This design was run with a modified .lib file in place of the original IHP SG13G2 PDK's. Gate delays, capacitances and power were changed (see the excerpt below), so these are not the results of the original IHP SG13G2. The PDK's .lef, .gds and wire RC files are unchanged.

## config.mk

```make
export PLATFORM = ihp-sg13g2
export DESIGN_NAME = tail_light_seq_ctrl
export DESIGN_NICKNAME = d
export VERILOG_FILES = /design/src/rtl/tail_light_seq_ctrl.sv
export SDC_FILE = /design/constraint.sdc
export NUM_CORES = 1
export LEC_CHECK = 0
export BUFFER_PORTS_ARGS = -buffer_cell sg13g2_buf_2
export CAP_MARGIN = 15
export CORE_MARGIN = 20
export CORE_UTILIZATION = 40
export CTS_BUF_LIST = sg13g2_buf_8
export DETAILED_ROUTE_END_ITERATION = 16
export LIB_FILES = /design/modified/sg13g2_stdcell_typ_1p20V_25C.lib
export SLEW_MARGIN = 20
export SYNTH_ARGS = -nofsm -noshare
export SYNTH_HDL_FRONTEND = slang
export SYNTH_SLANG_ARGS = --single-unit
```

## constraint.sdc

```tcl
create_clock -name clk -period 1.2 [get_ports clk]
set_clock_uncertainty 0.15 [all_clocks]
set_input_delay 0.06 -clock clk [delete_from_list [all_inputs] [get_ports clk]]
set_output_delay 0.06 -clock clk [all_outputs]
set_load 0.01 [all_outputs]
```

## src/rtl/tail_light_seq_ctrl.sv

```systemverilog
// Tail-light sequencing controller.
// Arbitrates left/right/hazard requests into one operating mode, times the
// 4-phase lamp sequence with a prescaler and drives both lamp banks from
// registers. Mode changes other than entry from IDLE and hazard pre-emption
// wait for the end of a full sequence so lamps never jump mid-pattern.
module tail_light_seq_ctrl #(
  parameter int TICK_DIV = 4,
  parameter int DIV_W    = 8
) (
  input  logic       clk,
  input  logic       reset,
  input  logic       req_left,
  input  logic       req_right,
  input  logic       req_haz,
  input  logic       brake,
  output logic [2:0] l,
  output logic [2:0] r,
  output logic [1:0] mode,
  output logic [1:0] phase,
  output logic       tick,
  output logic       busy
);

  typedef enum logic [1:0] {
    IDLE  = 2'b00,
    LEFT  = 2'b01,
    RIGHT = 2'b10,
    HAZ   = 2'b11
  } mode_t;

  localparam logic [DIV_W-1:0] PRESC_LAST = DIV_W'(TICK_DIV - 1);

  mode_t            mode_reg, mode_next, req_mode;
  logic [1:0]       phase_reg, phase_next;
  logic [DIV_W-1:0] presc_reg, presc_next;
  logic             armed_reg;
  logic             tick_int;
  logic [2:0]       seq_pat;
  logic [2:0]       l_reg, l_next;
  logic [2:0]       r_reg, r_next;

  // Requested mode: hazard wins, and both turn signals together mean hazard.
  always_comb begin
    req_mode = IDLE;
    if (req_haz || (req_left && req_right)) begin
      req_mode = HAZ;
    end else if (req_left) begin
      req_mode = LEFT;
    end else if (req_right) begin
      req_mode = RIGHT;
    end
  end

  // Phase advance happens on the last prescaler count of an active mode.
  assign tick_int = (mode_reg != IDLE) && (presc_reg == PRESC_LAST);

  // State register; armed_reg keeps the first edge after reset release in IDLE
  // so requests are only sampled from the following edge on.
  always_ff @(posedge clk or negedge reset) begin
    if (!reset) begin
      mode_reg  <= IDLE;
      phase_reg <= 2'd0;
      presc_reg <= '0;
      armed_reg <= 1'b0;
    end else begin
      mode_reg  <= mode_next;
      phase_reg <= phase_next;
      presc_reg <= presc_next;
      armed_reg <= 1'b1;
    end
  end

  // Next-state logic: entry from IDLE, hazard pre-emption, deferred changes
  // at the end of phase 3, otherwise ordinary prescaler/phase counting.
  always_comb begin
    mode_next  = mode_reg;
    phase_next = phase_reg;
    presc_next = presc_reg;
    if (mode_reg == IDLE) begin
      phase_next = 2'd0;
      presc_next = '0;
      if (armed_reg && (req_mode != IDLE)) begin
        mode_next = req_mode;
      end
    end else if ((req_mode == HAZ) && (mode_reg != HAZ)) begin
      mode_next  = HAZ;
      phase_next = 2'd0;
      presc_next = '0;
    end else if (tick_int) begin
      presc_next = '0;
      if (phase_reg == 2'd3) begin
        mode_next  = req_mode;
        phase_next = 2'd0;
      end else begin
        phase_next = phase_reg + 2'd1;
      end
    end else begin
      presc_next = presc_reg + DIV_W'(1);
    end
  end

  // Active-side pattern fills from the inside out: lamp gi lights once
  // phase exceeds gi (000, 001, 011, 111).
  generate
    for (genvar gi = 0; gi < 3; gi++) begin : g_pat
      assign seq_pat[gi] = (phase_reg > 2'(gi));
    end
  endgenerate

  // Lamp decode from the current mode/phase/brake; registered below.
  always_comb begin
    l_next = brake ? 3'b111 : 3'b000;
    r_next = brake ? 3'b111 : 3'b000;
    case (mode_reg)
      LEFT:  l_next = seq_pat;
      RIGHT: r_next = seq_pat;
      HAZ: begin
        l_next = phase_reg[0] ? 3'b111 : 3'b000;
        r_next = phase_reg[0] ? 3'b111 : 3'b000;
      end
      default: begin
        l_next = brake ? 3'b111 : 3'b000;
        r_next = brake ? 3'b111 : 3'b000;
      end
    endcase
  end

  // Lamp output registers, dark while in reset.
  always_ff @(posedge clk or negedge reset) begin
    if (!reset) begin
      l_reg <= 3'b000;
      r_reg <= 3'b000;
    end else begin
      l_reg <= l_next;
      r_reg <= r_next;
    end
  end

  assign l     = l_reg;
  assign r     = r_reg;
  assign mode  = mode_reg;
  assign phase = phase_reg;
  assign tick  = tick_int;
  assign busy  = (mode_reg != IDLE);

endmodule

```

## ihp-sg13g2_excerpts/config.mk

```make
# Excerpt of ihp-sg13g2/config.mk
# A value set with ?= is a default, which the design's own settings replace.
export DONT_USE_CELLS += \
sg13g2_lgcp_1 \
sg13g2_sighold \
sg13g2_slgcp_1 \
sg13g2_dfrbp_2
export IO_PLACER_V ?= Metal2
export IO_PLACER_H ?= Metal3
export CORE_MARGIN ?= 17.5
export PLACE_DENSITY ?= 0.65
export MIN_ROUTING_LAYER    ?= Metal2
export MAX_ROUTING_LAYER    ?= Metal5
```

## ihp-sg13g2_excerpts/tech.lef

```lef
# Excerpt of ihp-sg13g2/lef/sg13g2_tech.lef
LAYER Metal1
  TYPE ROUTING ;
  DIRECTION HORIZONTAL ;
  PITCH 0.42 ;
  WIDTH 0.16 ;
END Metal1
LAYER Metal2
  TYPE ROUTING ;
  DIRECTION VERTICAL ;
  PITCH 0.48 ;
  WIDTH 0.20 ;
END Metal2
LAYER Metal3
  TYPE ROUTING ;
  DIRECTION HORIZONTAL ;
  PITCH 0.42 ;
  WIDTH 0.20 ;
END Metal3
LAYER Metal4
  TYPE ROUTING ;
  DIRECTION VERTICAL ;
  PITCH 0.48 ;
  WIDTH 0.20 ;
END Metal4
LAYER Metal5
  TYPE ROUTING ;
  DIRECTION HORIZONTAL ;
  PITCH 0.42 ;
  WIDTH 0.20 ;
END Metal5
# Excerpt of ihp-sg13g2/lef/sg13g2_stdcell.lef
SITE CoreSite
  CLASS CORE ;
  SIZE 0.48 BY 3.78 ;
END CoreSite
```

## ihp-sg13g2_excerpts/setRC.tcl

```tcl
# Excerpt of ihp-sg13g2/setRC.tcl
# kohm/um and pF/um, for estimates until the routed wires are extracted.
set_layer_rc -layer Metal2 -resistance 2.53519E-03 -capacitance 1.69121E-04
set_layer_rc -layer Metal3 -resistance 1.54329E-03 -capacitance 1.82832E-04
set_layer_rc -layer Metal4 -resistance 6.31424E-04 -capacitance 1.66454E-04
set_layer_rc -layer Metal5 -resistance 6.84051E-04 -capacitance 8.57431E-05
set_wire_rc -signal -resistance 2.07259E-03 -capacitance 1.73072E-04
set_wire_rc -clock -resistance 2.48603E-03 -capacitance 1.44812E-04
```

## ihp-sg13g2_excerpts/modified/cells.lib

```liberty
/* Modified .lib (not the original IHP SG13G2 values) */
/* Excerpt of the modified library that the flow read. It holds, for a selection of cell families,
   the type with the most instances after synthesis of run 1. Some cells of the worst setup path
   after layout of run 1 are included. Some of that path's arcs have their delay table, with only
   the index points near the path's slews and loads. Where several tables fit an arc's edges, the
   slowest sets its delay; tables that set no delay on this path are left out. Further tables are
   examples, with their first few index points only. Everything else is left out. */
/* /design/modified/sg13g2_stdcell_typ_1p20V_25C.lib (modified) */
library (sg13g2_stdcell_typ_1p20V_25C) {
  delay_model : table_lookup;
  capacitive_load_unit (1,pf);
  leakage_power_unit : "1pW";
  time_unit : "1ns";
  voltage_unit : "1V";
  input_threshold_pct_fall : 50;
  input_threshold_pct_rise : 50;
  nom_voltage : 1.2;
  output_threshold_pct_fall : 50;
  output_threshold_pct_rise : 50;
  slew_lower_threshold_pct_fall : 20;
  slew_lower_threshold_pct_rise : 20;
  slew_upper_threshold_pct_fall : 80;
  slew_upper_threshold_pct_rise : 80;
  power_lut_template (POWER_7x7ds1) {
    variable_1 : input_transition_time;
    variable_2 : total_output_net_capacitance;
  }
  lu_table_template (TIMING_DELAY_7x7ds1) {
    variable_1 : input_net_transition;
    variable_2 : total_output_net_capacitance;
  }
  power_lut_template (passive_POWER_7x1ds1) {
    variable_1 : input_transition_time;
  }
  cell (sg13g2_a21oi_1) {
    area : 9.072;
    cell_leakage_power : 70.9757;
    pin (Y) {
      direction : "output";
      function : "!((A1*A2)+B1)";
      max_capacitance : 0.3;
    }
    pin (A1) {
      direction : "input";
      capacitance : 0.00235086;
      rise_capacitance : 0.00232902;
      fall_capacitance : 0.0023727;
    }
    pin (A2) {
      direction : "input";
      capacitance : 0.0023786;
      rise_capacitance : 0.00241474;
      fall_capacitance : 0.00234246;
    }
    pin (B1) {
      direction : "input";
      capacitance : 0.00224507;
      rise_capacitance : 0.00230006;
      fall_capacitance : 0.00219008;
    }
  }
  cell (sg13g2_a22oi_1) {
    area : 10.8486;
    pin (Y) {
      direction : "output";
      function : "!((A1*A2)+(B1*B2))";
      max_capacitance : 0.3;
      timing () {
        related_pin : "B2";
        timing_sense : negative_unate;
        timing_type : combinational;
        when : "(A1 * !A2)";
        cell_rise (TIMING_DELAY_7x7ds1) {
          index_1 ("0.0966, 0.174, 0.3294");
          index_2 ("0.001, 0.0234");
          values ( \
            "0.113543, 0.320646", \
            "0.139712, 0.370546", \
            "0.175068, 0.459182" \
          );
        }
      }
    }
    pin (A1) {
      direction : "input";
      capacitance : 0.00242082;
      rise_capacitance : 0.00240284;
      fall_capacitance : 0.00243879;
    }
    pin (A2) {
      direction : "input";
      capacitance : 0.00241464;
      rise_capacitance : 0.00245471;
      fall_capacitance : 0.00237458;
    }
    pin (B1) {
      direction : "input";
      capacitance : 0.00236954;
      rise_capacitance : 0.00247654;
      fall_capacitance : 0.00226255;
    }
    pin (B2) {
      direction : "input";
      capacitance : 0.002352;
      rise_capacitance : 0.00240146;
      fall_capacitance : 0.00230256;
    }
  }
  cell (sg13g2_and2_1) {
    area : 9.072;
    cell_leakage_power : 154.123;
    pin (X) {
      direction : "output";
      function : "(A*B)";
      max_capacitance : 0.3;
      timing () {
        related_pin : "A";
        timing_sense : positive_unate;
        timing_type : combinational;
        cell_rise (TIMING_DELAY_7x7ds1) {
          index_1 ("0.0186, 0.0966");
          index_2 ("0.001, 0.0234");
          values ( \
            "0.0755791, 0.153993", \
            "0.112275, 0.191799" \
          );
        }
      }
    }
    pin (A) {
      direction : "input";
      capacitance : 0.00261884;
      rise_capacitance : 0.0026207;
      fall_capacitance : 0.00261696;
    }
    pin (B) {
      direction : "input";
      capacitance : 0.0026122;
      rise_capacitance : 0.00266718;
      fall_capacitance : 0.00255722;
    }
  }
  cell (sg13g2_buf_1) {
    area : 7.2576;
    cell_leakage_power : 141.206;
    pin (X) {
      direction : "output";
      function : "A";
      max_capacitance : 0.3;
      timing () {
        related_pin : "A";
        timing_sense : positive_unate;
        timing_type : combinational;
        cell_rise (TIMING_DELAY_7x7ds1) {
          index_1 ("0.0186, 0.0966, 0.174");
          index_2 ("0.001, 0.0234");
          values ( \
            "0.0506949, 0.117621", \
            "0.0846338, 0.152213", \
            "0.105864, 0.174195" \
          );
        }
      }
    }
    pin (A) {
      direction : "input";
      capacitance : 0.00203705;
      rise_capacitance : 0.00206346;
      fall_capacitance : 0.00201065;
    }
  }
  cell (sg13g2_dfrbpq_1) {
    area : 48.9888;
    cell_leakage_power : 433.939;
    pin (Q) {
      direction : "output";
      function : "IQ";
      max_capacitance : 0.3;
    }
    pin (CLK) {
      direction : "input";
      capacitance : 0.00268659;
      rise_capacitance : 0.00288027;
      fall_capacitance : 0.00246063;
      internal_power () {
        rise_power (passive_POWER_7x1ds1) {
          index_1 ("0.0186, 0.0966, 0.174");
          values ( \
            "0.0082851, 0.00799537, 0.00801517" \
          );
        }
      }
    }
    pin (D) {
      direction : "input";
      capacitance : 0.00137703;
      rise_capacitance : 0.00136724;
      fall_capacitance : 0.00138683;
    }
    pin (RESET_B) {
      direction : "input";
      capacitance : 0.00493406;
      rise_capacitance : 0.00494369;
      fall_capacitance : 0.00492603;
    }
    ff (IQ,IQN) {
      clear : "RESET_B'";
      clocked_on : "CLK";
      next_state : "D";
    }
  }
  cell (sg13g2_dfrbpq_2) {
    area : 50.8032;
    pin (Q) {
      direction : "output";
      function : "IQ";
      max_capacitance : 0.6;
      timing () {
        related_pin : "CLK";
        timing_sense : non_unate;
        timing_type : rising_edge;
        cell_fall (TIMING_DELAY_7x7ds1) {
          index_1 ("0.0186, 0.0966");
          index_2 ("0.001, 0.0468");
          values ( \
            "0.145113, 0.199377", \
            "0.177805, 0.232006" \
          );
        }
      }
    }
    pin (CLK) {
      direction : "input";
      capacitance : 0.00269569;
      rise_capacitance : 0.0028897;
      fall_capacitance : 0.00246934;
    }
    pin (D) {
      direction : "input";
      capacitance : 0.00138058;
      rise_capacitance : 0.00137093;
      fall_capacitance : 0.00139024;
    }
    pin (RESET_B) {
      direction : "input";
      capacitance : 0.0049768;
      rise_capacitance : 0.00498685;
      fall_capacitance : 0.00496843;
    }
    ff (IQ,IQN) {
      clear : "RESET_B'";
      clocked_on : "CLK";
      next_state : "D";
    }
  }
  cell (sg13g2_inv_1) {
    area : 5.4432;
    cell_leakage_power : 47.8824;
    pin (Y) {
      direction : "output";
      function : "!(A)";
      max_capacitance : 0.3;
      timing () {
        related_pin : "A";
        timing_sense : negative_unate;
        timing_type : combinational;
        cell_rise (TIMING_DELAY_7x7ds1) {
          index_1 ("0.0186, 0.0966");
          index_2 ("0.001, 0.0234, 0.039");
          values ( \
            "0.0217986, 0.0899907, 0.135825", \
            "0.0422234, 0.135022, 0.182683" \
          );
        }
      }
    }
    pin (A) {
      direction : "input";
      capacitance : 0.00283878;
      rise_capacitance : 0.00289001;
      fall_capacitance : 0.00278755;
    }
  }
  cell (sg13g2_mux2_1) {
    area : 18.144;
    cell_leakage_power : 226.632;
    pin (X) {
      direction : "output";
      function : "(!S*A0)+(S*A1)";
      max_capacitance : 0.3;
      timing () {
        related_pin : "S";
        timing_sense : negative_unate;
        timing_type : combinational;
        when : "(A0 * !A1)";
        cell_fall (TIMING_DELAY_7x7ds1) {
          index_1 ("0.0966, 0.174, 0.3294");
          index_2 ("0.001, 0.0234");
          values ( \
            "0.276907, 0.383175", \
            "0.311158, 0.417236", \
            "0.360289, 0.466518" \
          );
        }
      }
    }
    pin (A0) {
      direction : "input";
      capacitance : 0.00236347;
      rise_capacitance : 0.00239956;
      fall_capacitance : 0.00232737;
    }
    pin (A1) {
      direction : "input";
      capacitance : 0.00245192;
      rise_capacitance : 0.00248787;
      fall_capacitance : 0.00241597;
    }
    pin (S) {
      direction : "input";
      capacitance : 0.00429276;
      rise_capacitance : 0.0043321;
      fall_capacitance : 0.00425343;
    }
  }
  cell (sg13g2_nand2_1) {
    area : 7.2576;
    cell_leakage_power : 98.3072;
    pin (Y) {
      direction : "output";
      function : "!(A*B)";
      max_capacitance : 0.3;
    }
    pin (A) {
      direction : "input";
      capacitance : 0.00291479;
      rise_capacitance : 0.00295692;
      fall_capacitance : 0.00287266;
    }
    pin (B) {
      direction : "input";
      capacitance : 0.0030079;
      rise_capacitance : 0.00312699;
      fall_capacitance : 0.0028888;
    }
  }
  cell (sg13g2_nand4_1) {
    area : 10.8864;
    pin (Y) {
      direction : "output";
      function : "!(A*B*C*D)";
      max_capacitance : 0.3;
      timing () {
        related_pin : "A";
        timing_sense : negative_unate;
        timing_type : combinational;
        cell_fall (TIMING_DELAY_7x7ds1) {
          index_1 ("0.0966, 0.174, 0.3294");
          index_2 ("0.001, 0.0234");
          values ( \
            "0.124093, 0.401556", \
            "0.151537, 0.45109", \
            "0.190817, 0.540608" \
          );
        }
      }
    }
    pin (A) {
      direction : "input";
      capacitance : 0.00289974;
      rise_capacitance : 0.00293149;
      fall_capacitance : 0.00286798;
    }
    pin (B) {
      direction : "input";
      capacitance : 0.00304044;
      rise_capacitance : 0.00313805;
      fall_capacitance : 0.00294283;
    }
    pin (C) {
      direction : "input";
      capacitance : 0.00305936;
      rise_capacitance : 0.0031698;
      fall_capacitance : 0.00294892;
    }
    pin (D) {
      direction : "input";
      capacitance : 0.00302933;
      rise_capacitance : 0.00315248;
      fall_capacitance : 0.00290619;
    }
  }
  cell (sg13g2_nor2_1) {
    area : 7.2576;
    cell_leakage_power : 70.485;
    pin (Y) {
      direction : "output";
      function : "!(A+B)";
      max_capacitance : 0.3;
      internal_power () {
        related_pin : "B";
        rise_power (POWER_7x7ds1) {
          index_1 ("0.0186, 0.0966");
          index_2 ("0.001, 0.0234");
          values ( \
            "0.00176056, 0.00208986", \
            "0.00169482, 0.00189022" \
          );
        }
      }
    }
    pin (A) {
      direction : "input";
      capacitance : 0.00261498;
      rise_capacitance : 0.00259047;
      fall_capacitance : 0.00263949;
    }
    pin (B) {
      direction : "input";
      capacitance : 0.00251039;
      rise_capacitance : 0.00257378;
      fall_capacitance : 0.00244699;
    }
  }
  cell (sg13g2_nor4_2) {
    area : 21.7728;
    pin (Y) {
      direction : "output";
      function : "!(A+B+C+D)";
      max_capacitance : 0.6;
      timing () {
        related_pin : "A";
        timing_sense : negative_unate;
        timing_type : combinational;
        cell_rise (TIMING_DELAY_7x7ds1) {
          index_1 ("0.0186, 0.0966");
          index_2 ("0.001, 0.0468, 0.078");
          values ( \
            "0.105644, 0.366808, 0.541969", \
            "0.129827, 0.391514, 0.567304" \
          );
        }
      }
    }
    pin (A) {
      direction : "input";
      capacitance : 0.00495264;
      rise_capacitance : 0.00489542;
      fall_capacitance : 0.00500984;
    }
    pin (B) {
      direction : "input";
      capacitance : 0.00491676;
      rise_capacitance : 0.00490184;
      fall_capacitance : 0.00493167;
    }
    pin (C) {
      direction : "input";
      capacitance : 0.00487797;
      rise_capacitance : 0.00490213;
      fall_capacitance : 0.00485381;
    }
    pin (D) {
      direction : "input";
      capacitance : 0.00475921;
      rise_capacitance : 0.00491806;
      fall_capacitance : 0.00460036;
    }
  }
  cell (sg13g2_o21ai_1) {
    area : 9.072;
    cell_leakage_power : 153.234;
    pin (Y) {
      direction : "output";
      function : "!((A1+A2)*B1)";
      max_capacitance : 0.3;
      timing () {
        related_pin : "A1";
        timing_sense : negative_unate;
        timing_type : combinational;
        cell_rise (TIMING_DELAY_7x7ds1) {
          index_1 ("0.0186, 0.0966, 0.174");
          index_2 ("0.001, 0.0234");
          values ( \
            "0.0935781, 0.313078", \
            "0.133488, 0.358445", \
            "0.159438, 0.397271" \
          );
        }
      }
    }
    pin (A1) {
      direction : "input";
      capacitance : 0.00316926;
      rise_capacitance : 0.00325633;
      fall_capacitance : 0.00308218;
    }
    pin (A2) {
      direction : "input";
      capacitance : 0.00314016;
      rise_capacitance : 0.00331589;
      fall_capacitance : 0.00296444;
    }
    pin (B1) {
      direction : "input";
      capacitance : 0.00301705;
      rise_capacitance : 0.00310164;
      fall_capacitance : 0.00293246;
    }
  }
  cell (sg13g2_or2_1) {
    area : 9.072;
    cell_leakage_power : 140.172;
    pin (X) {
      direction : "output";
      function : "(A+B)";
      max_capacitance : 0.3;
      timing () {
        related_pin : "A";
        timing_sense : positive_unate;
        timing_type : combinational;
        cell_rise (TIMING_DELAY_7x7ds1) {
          index_1 ("0.0186, 0.0966");
          index_2 ("0.001, 0.0234, 0.039");
          values ( \
            "0.077786, 0.168831, 0.228768", \
            "0.129072, 0.220839, 0.280849" \
          );
        }
      }
    }
    pin (A) {
      direction : "input";
      capacitance : 0.00212313;
      rise_capacitance : 0.002115;
      fall_capacitance : 0.00213124;
    }
    pin (B) {
      direction : "input";
      capacitance : 0.00197552;
      rise_capacitance : 0.00202011;
      fall_capacitance : 0.00193093;
    }
  }
  cell (sg13g2_tiehi) {
    area : 7.2576;
    cell_leakage_power : 40.0656;
    pin (L_HI) {
      direction : "output";
      function : "1";
    }
  }
  cell (sg13g2_xor2_1) {
    area : 14.5152;
    cell_leakage_power : 188.513;
    pin (X) {
      direction : "output";
      function : "(A^B)";
      max_capacitance : 0.3;
      timing () {
        related_pin : "A";
        timing_sense : non_unate;
        timing_type : combinational;
        cell_rise (TIMING_DELAY_7x7ds1) {
          index_1 ("0.0186, 0.0966, 0.174");
          index_2 ("0.001, 0.0234");
          values ( \
            "0.0781058, 0.253587", \
            "0.116162, 0.29761", \
            "0.139451, 0.334668" \
          );
        }
      }
      internal_power () {
        related_pin : "B";
        rise_power (POWER_7x7ds1) {
          index_1 ("0.0186, 0.0966, 0.174");
          index_2 ("0.001, 0.0234, 0.039");
          values ( \
            "0.00727312, 0.00684456, 0.00662301", \
            "0.00655986, 0.00650303, 0.00635989", \
            "0.00640055, 0.00642222, 0.00631717" \
          );
        }
      }
    }
    pin (A) {
      direction : "input";
      capacitance : 0.00545801;
      rise_capacitance : 0.00552297;
      fall_capacitance : 0.00539304;
    }
    pin (B) {
      direction : "input";
      capacitance : 0.00487883;
      rise_capacitance : 0.00495593;
      fall_capacitance : 0.00480173;
    }
  }
}
```

The following results are with the modified .lib, not the original.
# Cells and area after synthesis of run 1, for the excerpt's cell types
[synth_cells_by_type] cell="dfrbpq_1" n=19 area_um2=930.8
[synth_cells_by_type] cell="nor2_1" n=14 area_um2=101.6
[synth_cells_by_type] cell="a21oi_1" n=7 area_um2=63.5
[synth_cells_by_type] cell="nand2_1" n=7 area_um2=50.8
[synth_cells_by_type] cell="xor2_1" n=6 area_um2=87.1
[synth_cells_by_type] cell="o21ai_1" n=5 area_um2=45.4
[synth_cells_by_type] cell="inv_1" n=4 area_um2=21.8
[synth_cells_by_type] cell="nand4_1" n=3 area_um2=32.7
[synth_cells_by_type] cell="mux2_1" n=2 area_um2=36.3
[synth_cells_by_type] cell="and2_1" n=2 area_um2=18.1
[synth_cells_by_type] cell="or2_1" n=2 area_um2=18.1
[synth_cells_by_type] cell="nor4_2" n=1 area_um2=21.8
[synth_cells_by_type] cell="a22oi_1" n=1 area_um2=10.8
[synth_cells_by_type] cell="buf_1" n=1 area_um2=7.3
[synth_cells_by_type] cell="tiehi" n=1 area_um2=7.3
[synth_cells_by_type] cell="other types (5)" n=9 area_um2=114.3
[synth_cells_by_type] cell="total" n=84 area_um2=1567.6

# Cell delays on the worst setup path of the routed design of run 1
# Loads are pin plus wire capacitance. Wire resistance can move a delay away from a plain table lookup.
[layout_launch] path_kind="register to register" launch_clock_arrival_ns=0.1415
[layout_path_arcs] cell="dfrbpq_2" pins="CLK to Q" edge_in_out="rise to fall" wire_delay_in_ns=0.0000 in_slew_ns=0.0274 fanout=2 load_cap_pF=0.0105 arc_delay_ns=0.1600
[layout_path_arcs] cell="nor4_2" pins="A to Y" edge_in_out="fall to rise" wire_delay_in_ns=0.0001 in_slew_ns=0.0259 fanout=2 load_cap_pF=0.0065 arc_delay_ns=0.1392
[layout_path_arcs] cell="nand4_1" pins="A to Y" edge_in_out="rise to fall" wire_delay_in_ns=0.0000 in_slew_ns=0.1096 fanout=1 load_cap_pF=0.0041 arc_delay_ns=0.1671
[layout_path_arcs] cell="a22oi_1" pins="B2 to Y" edge_in_out="fall to rise" wire_delay_in_ns=0.0000 in_slew_ns=0.1418 fanout=2 load_cap_pF=0.0098 arc_delay_ns=0.2160
[layout_path_arcs] cell="mux2_1" pins="S to X" edge_in_out="rise to fall" wire_delay_in_ns=0.0001 in_slew_ns=0.1837 fanout=1 load_cap_pF=0.0023 arc_delay_ns=0.3203
[layout_path_end] t_arrival_ns=1.1443 required_ns=1.0843 setup_slack_ns=-0.0600

The following results are with the modified .lib, not the original.
==> results.md, run 1 <==
* Status: finished, violations left
* Failing checks: negative setup slack
* Worst Setup End Kind: register
* Nets at between 100 and 150
* Drt first pass iters at 4
* DR vias/cell at 5.30
* Die Span Y at between 100 and 150 microns
* ANT cells at 0
* Number of flip-flops under the largest register name at 8
* DR WL Metal3 at about 1.1 mm
* Core Region at between 0.003 and 0.004 sq mm
* Post-DP HPWL at approximately 2.1 mm
* RePlAce Congestion at 0.496
* Row count at 15
* Total chip power at between 0.0015 and 0.002 W
* Die area at roughly 0.011 sq mm
* Worst Path Required at 1.08 ns
* # fillers at between 150 and 200
* Mapped Avg Cell Area at 18.7 sq um
* CTS H-tree depth at 2
* Critical path buffers and inverters at 0
* Cts bufs inserted at 5
* Initial Utilization at 44.3%
* Placed inst area at about 0.0019 sq mm
* Slew margin rel. at between 90% and 100%
* Pre-CTS setup slack at -0.0545 ns
* RSZ-0062 raised after global routing: yes
* Post-route minimum period at roughly 1.3 ns
* Mapped Area at between 0.0015 and 0.002 sq mm
* Cell accounting for the most synthesized area: dfrbpq_1
* Distinct cells, synth at 20
* Final hold violation count at 0
* Power Density at between 900 and 1000 mW/mm^2
* # IOs at 18
* HP Class: primary input to register
* Drc violations at 0
* Post-route ant nets at 0
* CTS root buf: buf_8
* Register area share after synthesis at 59.4%
* Reg clk slew, reported paths at 0.03 ns
* Critical path launch point type: register
* CTS Buffer Depth at 2
* Synthesized flop and latch total at 19
* Vias at 715
* Fmax at just under 800 MHz
* Syn Nets at 90
* Max-fanout violation count at 0
* Crit-path max cell delay at 0.32 ns
* Most common cell after layout, fill and taps aside: buf_2
* Global-route wire length before repair at 4.55 mm
* IO buf count at 17
* Worst-Skew Late Latency at between 0.1 and 0.15 ns
* Final worst slack at -0.0600 ns
* Maximum resistive drop on vdd at a little over 9000 uV
* # Taps at 0
* Initial antenna violation count at 0
* GRT overflow at 0
* Critical path's top delay family: multiplexers
* Slew of the pin with the lowest slew margin at 0.218 ns
* Final TNS setup at -0.117 ns
* Max-cap violations at 0
* Routed WL per cell at around 20 microns
* Drt initial violations at between 50 and 60
* Clk sink count at 19
* Wl on Metal2 at 1.53 mm
* Critical path arrival at roughly 1.1 ns
* Crit-path cells: nor4_2 -> nand4_1 -> a22oi_1 -> mux2_1
* Synth area leaders: dfrbpq_1, nor2_1, xor2_1
* Area delta synth->final at 33.1%
* Chip Width at around 100 microns
* Crit-path slowest cell: mux2_1
* CTS tree: built
* Tcrit/Tclk final at 105%
* Final Cell Area at 0.00209 sq mm
* Syn. warnings at 1
* Top-area cell type share of the netlist area at between 50% and 60%
* Vias in the first global route at ~700
* Metal4 routed WL at around 80 microns
* Total Wirelength at roughly 2.7 mm
* Leakage at a little over 80 nW
* # setup viols final at 2
* Fin. max-slew vios at 0
* GRT Util Overall at slightly above 4%
* Max FO, Critical Path at 2
* Setup Crit Path Kind: register to register
* Mapped Cells at 84
* Largest net degree at the start of global routing at 9
* Share of layout cells above drive strength 1 at around a quarter
* Most frequent cells in the layout: buf_2, buf_1, dfrbpq_1, nor2_1
[routing by layer]
| layer | global-route usage (%) | part of all wire (%) | vias to the layer above |
|---|---|---|---|
| Metal4 | 0.137 | 2.9 | 0 |
| Metal5 | 0 | 0 | - |
| Metal1 | - | - | 398 |
| Metal2 | 11.2 | 56 | 300 |
| Metal3 | 5.72 | 41 | 17 |
[worst paths after layout]
path / cells past startpoint / from / to / slack, ns
min reg2reg: 3 / presc_reg[0] / presc_reg[0] / 0.23
max in group asynchronous: 3 / reset / r[1] / 0.28
max: 4 / presc_reg[3] / mode[1] / -0.06
min: 3 / req_left / mode[0] / 0.12
min in group asynchronous: 2 / reset / mode[1] / 0.34
max reg2reg: 4 / presc_reg[3] / mode[1] / -0.06
[area by class of cell]
type / instances / area [sq um] / share of cell area [%]
clock buffers: 5 / 118 / 5.65
clock inverters: 3 / 16.3 / 0.783
inverters: 4 / 21.8 / 1.04
multi-input cells: 59 / 606 / 29.0
flip-flops and latches: 19 / 940 / 45.0
tie cells: 1 / 7.26 / 0.348
repair buffers: 44 / 377 / 18.1
[timing repair]
item                                   4_1_cts  5_1_grt
pin swaps                                    1        3
endpoints found under the hold margin        7        0
setup buffers                                0        3
gates cloned                                 0        0
hold buffers                                 2        0
setup endpoints to repair                    3        5
gates resized for setup                      0        6
[kinds of logic (layout without fill, tap and decap cells)]
group           Yosys count  after routing  share of synthesized area (%)
mux                       2              2                           2.31
compound gates           15             15                           9.26
buf+inv                   5             56                           1.85
flops                    19             19                           59.4
simple gates             33             33                           18.4
other cells               1              1                          0.463
xor+xnor                  9              9                           8.33
[cells in the mapped netlist]
cell type  count
and4_1         1
nor4_2         1
a22oi_1        1
nor2_1        14
and2_1         2
o21ai_1        5
mux2_1         2
buf_1          1
nand3_1        2
nand2_1        7
a21o_1         2
or2_1          2
and3_1         1
dfrbpq_1      19
xnor2_1        3
inv_1          4
nand4_1        3
tiehi          1
a21oi_1        7
xor2_1         6
[through the flow]
step	util, %	hold slack (ns)	instances
2_1_floorplan	-	-0.00560	84
3_3_place_gp	53.3	0.121	122
3_5_place_dp	53.3	0.115	122
4_1_cts	58.0	0.115	132
5_1_grt	59.0	0.120	135
6_report	59.0	0.120	135
[worst reg2reg max path: stages, from the launching register on]
cell and delay, ns:
dfrbpq_2 0.16, nor4_2 0.14, nand4_1 0.17, a22oi_1 0.22
mux2_1 0.32
[report_power, final]
| part | switching, W | total, W | internal (W) |
|---|---|---|---|
| Combinational | 0.000319 | 0.000632 | 0.000314 |
| Clock | 0.000165 | 0.000477 | 0.000312 |
| Sequential | 0.0000429 | 0.000888 | 0.000845 |
| Total | 0.000526 | 0.00200 | 0.00147 |
No activity file was read; power rests on OpenSTA's default activity.
==> run 2: changes to the inputs <==
--- a/config.mk
+++ b/config.mk
@@ -12,6 +12,7 @@
 export CTS_BUF_LIST = sg13g2_buf_8
 export DETAILED_ROUTE_END_ITERATION = 16
 export LIB_FILES = /design/modified/sg13g2_stdcell_typ_1p20V_25C.lib
+export SKIP_CTS_REPAIR_TIMING = 1
 export SLEW_MARGIN = 20
 export SYNTH_ARGS = -nofsm -noshare
 export SYNTH_HDL_FRONTEND = slang
The following results are with the modified .lib, not the original.
==> run 2 against run 1 <==
Against the previous run: the flow finishes with violations (negative hold slack, negative setup slack); combinational power is essentially flat; setup slack is essentially flat; fmax is the same; via count shrank 0.14%; core utilization shrank 0.46 points; cell count shrank 0.74%; global-route usage is the same; wire length is essentially flat; die area is the same; sequential cell count is the same; power is essentially flat; register-to-register slack is essentially flat; largest cell class unchanged; largest power group unchanged.
==> results.md, run 2 (synthesis gave the netlist of run 1 again) <==
* Multi-input gate area at 606 sq um (unchanged)
* Critical path arrival at 1.14 ns (about the same)
* Status: finished, violations left
* CTS tree: built
* Slew margin rel. at 91.3% (about the same)
* Worst-Skew Late Latency at 0.14 ns (about the same)
* Reg clk slew, reported paths at 0.03 ns (about the same)
* Total Wirelength at 2.73 mm (about the same)
* Drt initial violations at 49 (-13%)
* Crit-path max cell delay at 0.32 ns (about the same)
* Number of flip-flops under the largest register name at 8 (unchanged)
* Failing checks: negative hold slack, negative setup slack
* Leakage at 81.7 nW (+0.38%)
* Routed WL per cell at 20.3 microns (+0.67%)
* GRT Util Overall at 4.09% (unchanged)
* HP Class: primary input to register
* Max FO, Critical Path at 2 (unchanged)
* # fillers at 187 (+0.54%)
* CTS H-tree depth at 2 (unchanged)
* Fin. max-slew vios at 0 (unchanged)
* Int Power at 0.00147 W (-0.12%)
* Setup Crit Path Kind: register to register
* DR vias/cell at 5.33 (+0.61%)
* Power Density at 964 mW/mm^2 (+0.76%)
* Core Region at 0.00354 sq mm (unchanged)
* Slew of the pin with the lowest slew margin at 0.219 ns (+0.000811 ns)
* Final hold violation count at 2 (+2)
* GRT overflow at 0 (unchanged)
* Drc violations at 0 (unchanged)
* RSZ-0062 raised after global routing: yes
* # Taps at 0 (unchanged)
* Clock share of power at 23.9% (about the same)
* Die Span Y at 103 microns (unchanged)
* Post-route minimum period at 1.26 ns (+0.000000100 ns)
* Fmax at 794 MHz (unchanged)
* Final worst slack at -0.0600 ns (-0.000000100 ns)
* Post-route ant nets at 0 (unchanged)
* # setup viols final at 2 (unchanged)
* Sw Share at 26.4% (+0.062 points)
* Share of layout cells above drive strength 1 at 26.1% (+0.19 points)
* ANT cells at 0 (unchanged)
* Most common cell after layout, fill and taps aside: buf_2
* Tcrit/Tclk final at 105% (about the same)
* Cts bufs inserted at 5 (unchanged)
* Crit-path cells: nor4_2 -> nand4_1 -> a22oi_1 -> mux2_1
* Vias at 714 (-0.14%)
* Initial antenna violation count at 0 (unchanged)
* Clk sink count at 19 (unchanged)
* Worst Path Required at 1.08 ns (about the same)
* Drt first pass iters at 4 (unchanged)
* Pre-CTS setup slack at -0.0545 ns (unchanged)
* Most frequent cells in the layout: buf_2, buf_1, dfrbpq_1, nor2_1
* Seq. cell area at 940 sq um (unchanged)
* Maximum resistive drop on vdd at 9050 uV (about the same)
* Total chip power at 0.00200 W (about the same)
* RePlAce Congestion at 0.496 (unchanged)
* Combinational share of power at 31.6% (about the same)
* Area delta synth->final at 32.1%
* # IOs at 18 (unchanged)
* Critical path launch point type: register
* Nets at 139 (-0.71%)
* Final TNS setup at -0.117 ns (+0.000314 ns)
* Part of the power in registers at 44.5% (about the same)
* Die area at 0.0105 sq mm (unchanged)
* Max-fanout violation count at 0 (unchanged)
* Chip Width at 103 microns (unchanged)
* Global-route wire length before repair at 4.54 mm (-0.15%)
* Switch Pwr at 0.000527 W (+0.20%)
* Largest net degree at the start of global routing at 9 (unchanged)
* Initial Utilization at 44.3% (unchanged)
* Vias in the first global route at 691 (-1.4%)
* CTS Buffer Depth at 2 (unchanged)
* Worst Setup End Kind: register
* Fin Hold WS at -0.00443 ns (-0.124 ns)
* Crit-path slowest cell: mux2_1
* Post-DP HPWL at 2.06 mm (unchanged)
* Row count at 15 (unchanged)
* Fin util at 58.5% (-0.46 points)
* Max-cap violations at 0 (unchanged)
* CTS root buf: buf_8
* IO buf count at 17 (unchanged)
-- run 2: worst max-delay path: cells and delay by family, from the launching register on --
kind            cells  cell delay [ns]
mux                 1             0.32
compound gates      1             0.22
simple gates        2             0.31
flops               1             0.16
-- run 2: worst paths after layout --
path / slack (ns) / end / cells after the start / from
hold reg to reg: 0.23 / presc_reg[0] / 3 / presc_reg[0]
max in group asynchronous: 0.28 / r[1] / 3 / reset
setup reg to reg: -0.06 / mode[1] / 4 / presc_reg[3]
hold / removal: -0.004 / l[2] / 3 / brake
min in group asynchronous: 0.34 / presc_reg[2] / 2 / reset
setup / recovery: -0.06 / mode[1] / 4 / presc_reg[3]
-- run 2: cell type report --
class / count / area share (%)
flip-flops and latches: 19 / 45.4
clock inverters: 3 / 0.789
repair buffers: 43 / 17.4
inverters: 4 / 1.05
multi-input cells: 59 / 29.3
clock buffers: 5 / 5.70
tie cells: 1 / 0.351
-- run 2: metrics by stage --
step / instance area [sq um] / cells
finish: 2070 / 134
global route: 2070 / 134
CTS: 2020 / 130
detailed placement: 1890 / 122
global placement: 1890 / 122
floorplan: 1580 / 84
-- run 2: power by group through the flow --
stage                     sequential, W  clock, W  combinational, W
after floorplan                0.000953         0          0.000278
after global placement         0.000887         0          0.000602
after detailed placement       0.000892         0          0.000610
after CTS                      0.000887  0.000486          0.000615
after global routing           0.000901  0.000513          0.000719
final                          0.000888  0.000477          0.000631
-- run 2: routing by layer --
layer	up-vias	wire, microns	part of all wire (%)	track usage (%)
Metal3	14	1110	41	5.72
Metal2	303	1550	57	11.2
Metal1	397	-	-	-
Metal4	0	63	2.3	0.137
Metal5	-	0	0	0
==> run 3: changes to the inputs <==
==> constraint.sdc (replaced) <==
create_clock -name clk -period 1.55 [get_ports clk]
set_clock_uncertainty 0.15 [all_clocks]
set_input_delay 0.0775 -clock clk [delete_from_list [all_inputs] [get_ports clk]]
set_output_delay 0.0775 -clock clk [all_outputs]
set_load 0.01 [all_outputs]
The following results are with the modified .lib, not the original.
==> run 3 against run 2 <==
Against the previous run: the run now ends clean; sequential power decreased by 19%; count of clock-buffer cells in the layout unchanged; critical path depth unchanged; power decreased by 28%; wire length decreased by 15%; sequential cell count unchanged; core utilization decreased by 5.7 points; sequential share of layout area increased by 4.5 points; die area unchanged; combinational power decreased by 41%; setup slack improved by 0.23 ns.
==> results.md, run 3 (synthesis gave the netlist of run 1 again) <==
* Final TNS setup at 0 ns (+0.117 ns)
* Reg clk slew, reported paths at 0.02 ns (about the same)
* DR WL Metal3 at 1.02 mm (-8.0%)
* CTS root buf: buf_8
* RePlAce Congestion at 0.483 (-2.8%)
* Critical path launch point type: register
* DP Cell Count at 104 (-15%)
* # Taps at 0 (unchanged)
* Slew of the pin with the lowest slew margin at 0.226 ns (+0.00730 ns)
* Pre-CTS setup slack at 0.148 ns (+0.202 ns)
* Vias in the first global route at 653 (-5.5%)
* Metal4 routed WL at 29 microns (-54%)
* Largest net degree at the start of global routing at 9 (unchanged)
* Routed WL per cell at 21.0 microns (+3.4%)
* IO buf count at 17 (unchanged)
* Share of layout cells above drive strength 1 at 20.9% (-5.2 points)
* Most common cell after layout, fill and taps aside: dfrbpq_1
* Wl on Metal2 at 1.26 mm (-19%)
* Max-fanout violation count at 0 (unchanged)
* Total chip power at 0.00144 W (-28%)
* Worst Path Required at 1.43 ns (+0.35 ns)
* Global-route wire length before repair at 3.95 mm (-13%)
* Status: finished clean
* Drt first pass iters at 4 (unchanged)
* Chip Width at 103 microns (unchanged)
* Worst Setup End Kind: register
* R2r worst-path depth at 4 (unchanged)
* Finished Layout Cells at 110 (-18%)
* Initial antenna violation count at 0 (unchanged)
* Tcrit/Tclk final at 89.0% (-16 points)
* Max FO, Critical Path at 5 (+3)
* CTS tree: built
* Area delta synth->final at 19.1%
* Slew margin rel. at 91.0% (-0.29 points)
* Nets at 117 (-16%)
* ANT cells at 0 (unchanged)
* Die area at 0.0105 sq mm (unchanged)
* Core Region at 0.00354 sq mm (unchanged)
* Crit-path cells: nor4_2 -> nand4_1 -> a22oi_1 -> mux2_1
* Final worst slack at 0.171 ns (+0.231 ns)
* Row count at 15 (unchanged)
* Fin util at 52.8% (-5.7 points)
* Max-cap violations at 0 (unchanged)
* Total Wirelength at 2.31 mm (-15%)
* Final hold violation count at 0 (-2)
* Worst-Skew Late Latency at 0.14 ns (about the same)
* Cts bufs inserted at 5 (unchanged)
* Leakage at 86.1 nW (+5.4%)
* Die Span Y at 103 microns (unchanged)
* Most frequent cells in the layout: dfrbpq_1, buf_2, nor2_1, a21oi_1, nand2_1
* DR vias/cell at 5.64 (+5.8%)
* Crit-path max cell delay at 0.33 ns (about the same)
* GRT Util Overall at 3.61% (-0.48 points)
* # setup viols final at 0 (-2)
* RSZ-0062 raised after global routing: no
* Post-DP HPWL at 1.82 mm (-12%)
* Vias at 620 (-13%)
* Clk sink count at 19 (unchanged)
* GRT overflow at 0 (unchanged)
* Power Density at 773 mW/mm^2 (-20%)
* Number of flip-flops under the largest register name at 8 (unchanged)
* # IOs at 18 (unchanged)
* Post-route ant nets at 0 (unchanged)
* Maximum resistive drop on vdd at 2080 uV (-77%)
* Fmax at 725 MHz (-8.6%)
* Drc violations at 0 (unchanged)
* CTS Buffer Depth at 2 (unchanged)
* CTS H-tree depth at 2 (unchanged)
* Post-route minimum period at 1.38 ns (+0.119 ns)
* Fin. max-slew vios at 0 (unchanged)
* # fillers at 202 (+8.0%)
* HP Class: primary input to async pin
* Setup Crit Path Kind: register to register
* Crit-path slowest cell: mux2_1
* Initial Utilization at 44.3% (unchanged)
* Drt initial violations at 40 (-18%)
* Critical path arrival at 1.26 ns (+0.12 ns)
## run 3: cell count changes in the layout (fill, tap and decap cells not counted), sizes merged
cell	previous run	this run
dlygate4sd3	1	0
buf	47	26
inv	7	5
## run 3: worst max-delay path: cells and delay by family (launching register included)
kind	cells	cell delay, ns
AOI/OAI and AO/OA	1	0.24
muxes	1	0.33
and+or+nand+nor	2	0.37
DFF	1	0.19
## run 3: final cells by class
cell class,instances,area (sq um),area share [%]
repair buffers,21,183,9.82
flip-flops and latches,19,931,49.9
clock inverters,1,5.44,0.292
inverters,4,21.8,1.17
clock buffers,5,118,6.32
multi-input cells,59,601,32.2
tie cells,1,7.26,0.389
## run 3: worst paths after layout
check	end	slack, ns	from
worst max-delay path	mode[0]	0.17	presc_reg[4]
worst min-delay path	presc_reg[7]	0.002	reset
worst max register to register	mode[0]	0.17	presc_reg[4]
worst min register to register	presc_reg[0]	0.10	presc_reg[0]
max in group asynchronous	presc_reg[4]	0.98	reset
min in group clk	r[1]	0.01	brake
## run 3: layer usage
layer	vias up	part of all wire (%)	track usage, %
Metal3	8	44	5.86
Metal1	349	-	-
Metal5	-	0	0
Metal4	0	1.3	0
Metal2	263	55	8.96
## run 3: per-stage QoR
stage	hold WS, ns	cell area (sq um)
2_1_floorplan	0.0119	1570
3_3_place_gp	0.103	1740
3_5_place_dp	0.0968	1740
4_1_cts	0.00164	1870
5_1_grt	0.00612	1870
6_report	0.00162	1870
## run 3: power by group
group          internal (W)  switching (W)
Sequential         0.000651      0.0000638
Clock              0.000238       0.000115
Combinational      0.000187       0.000188
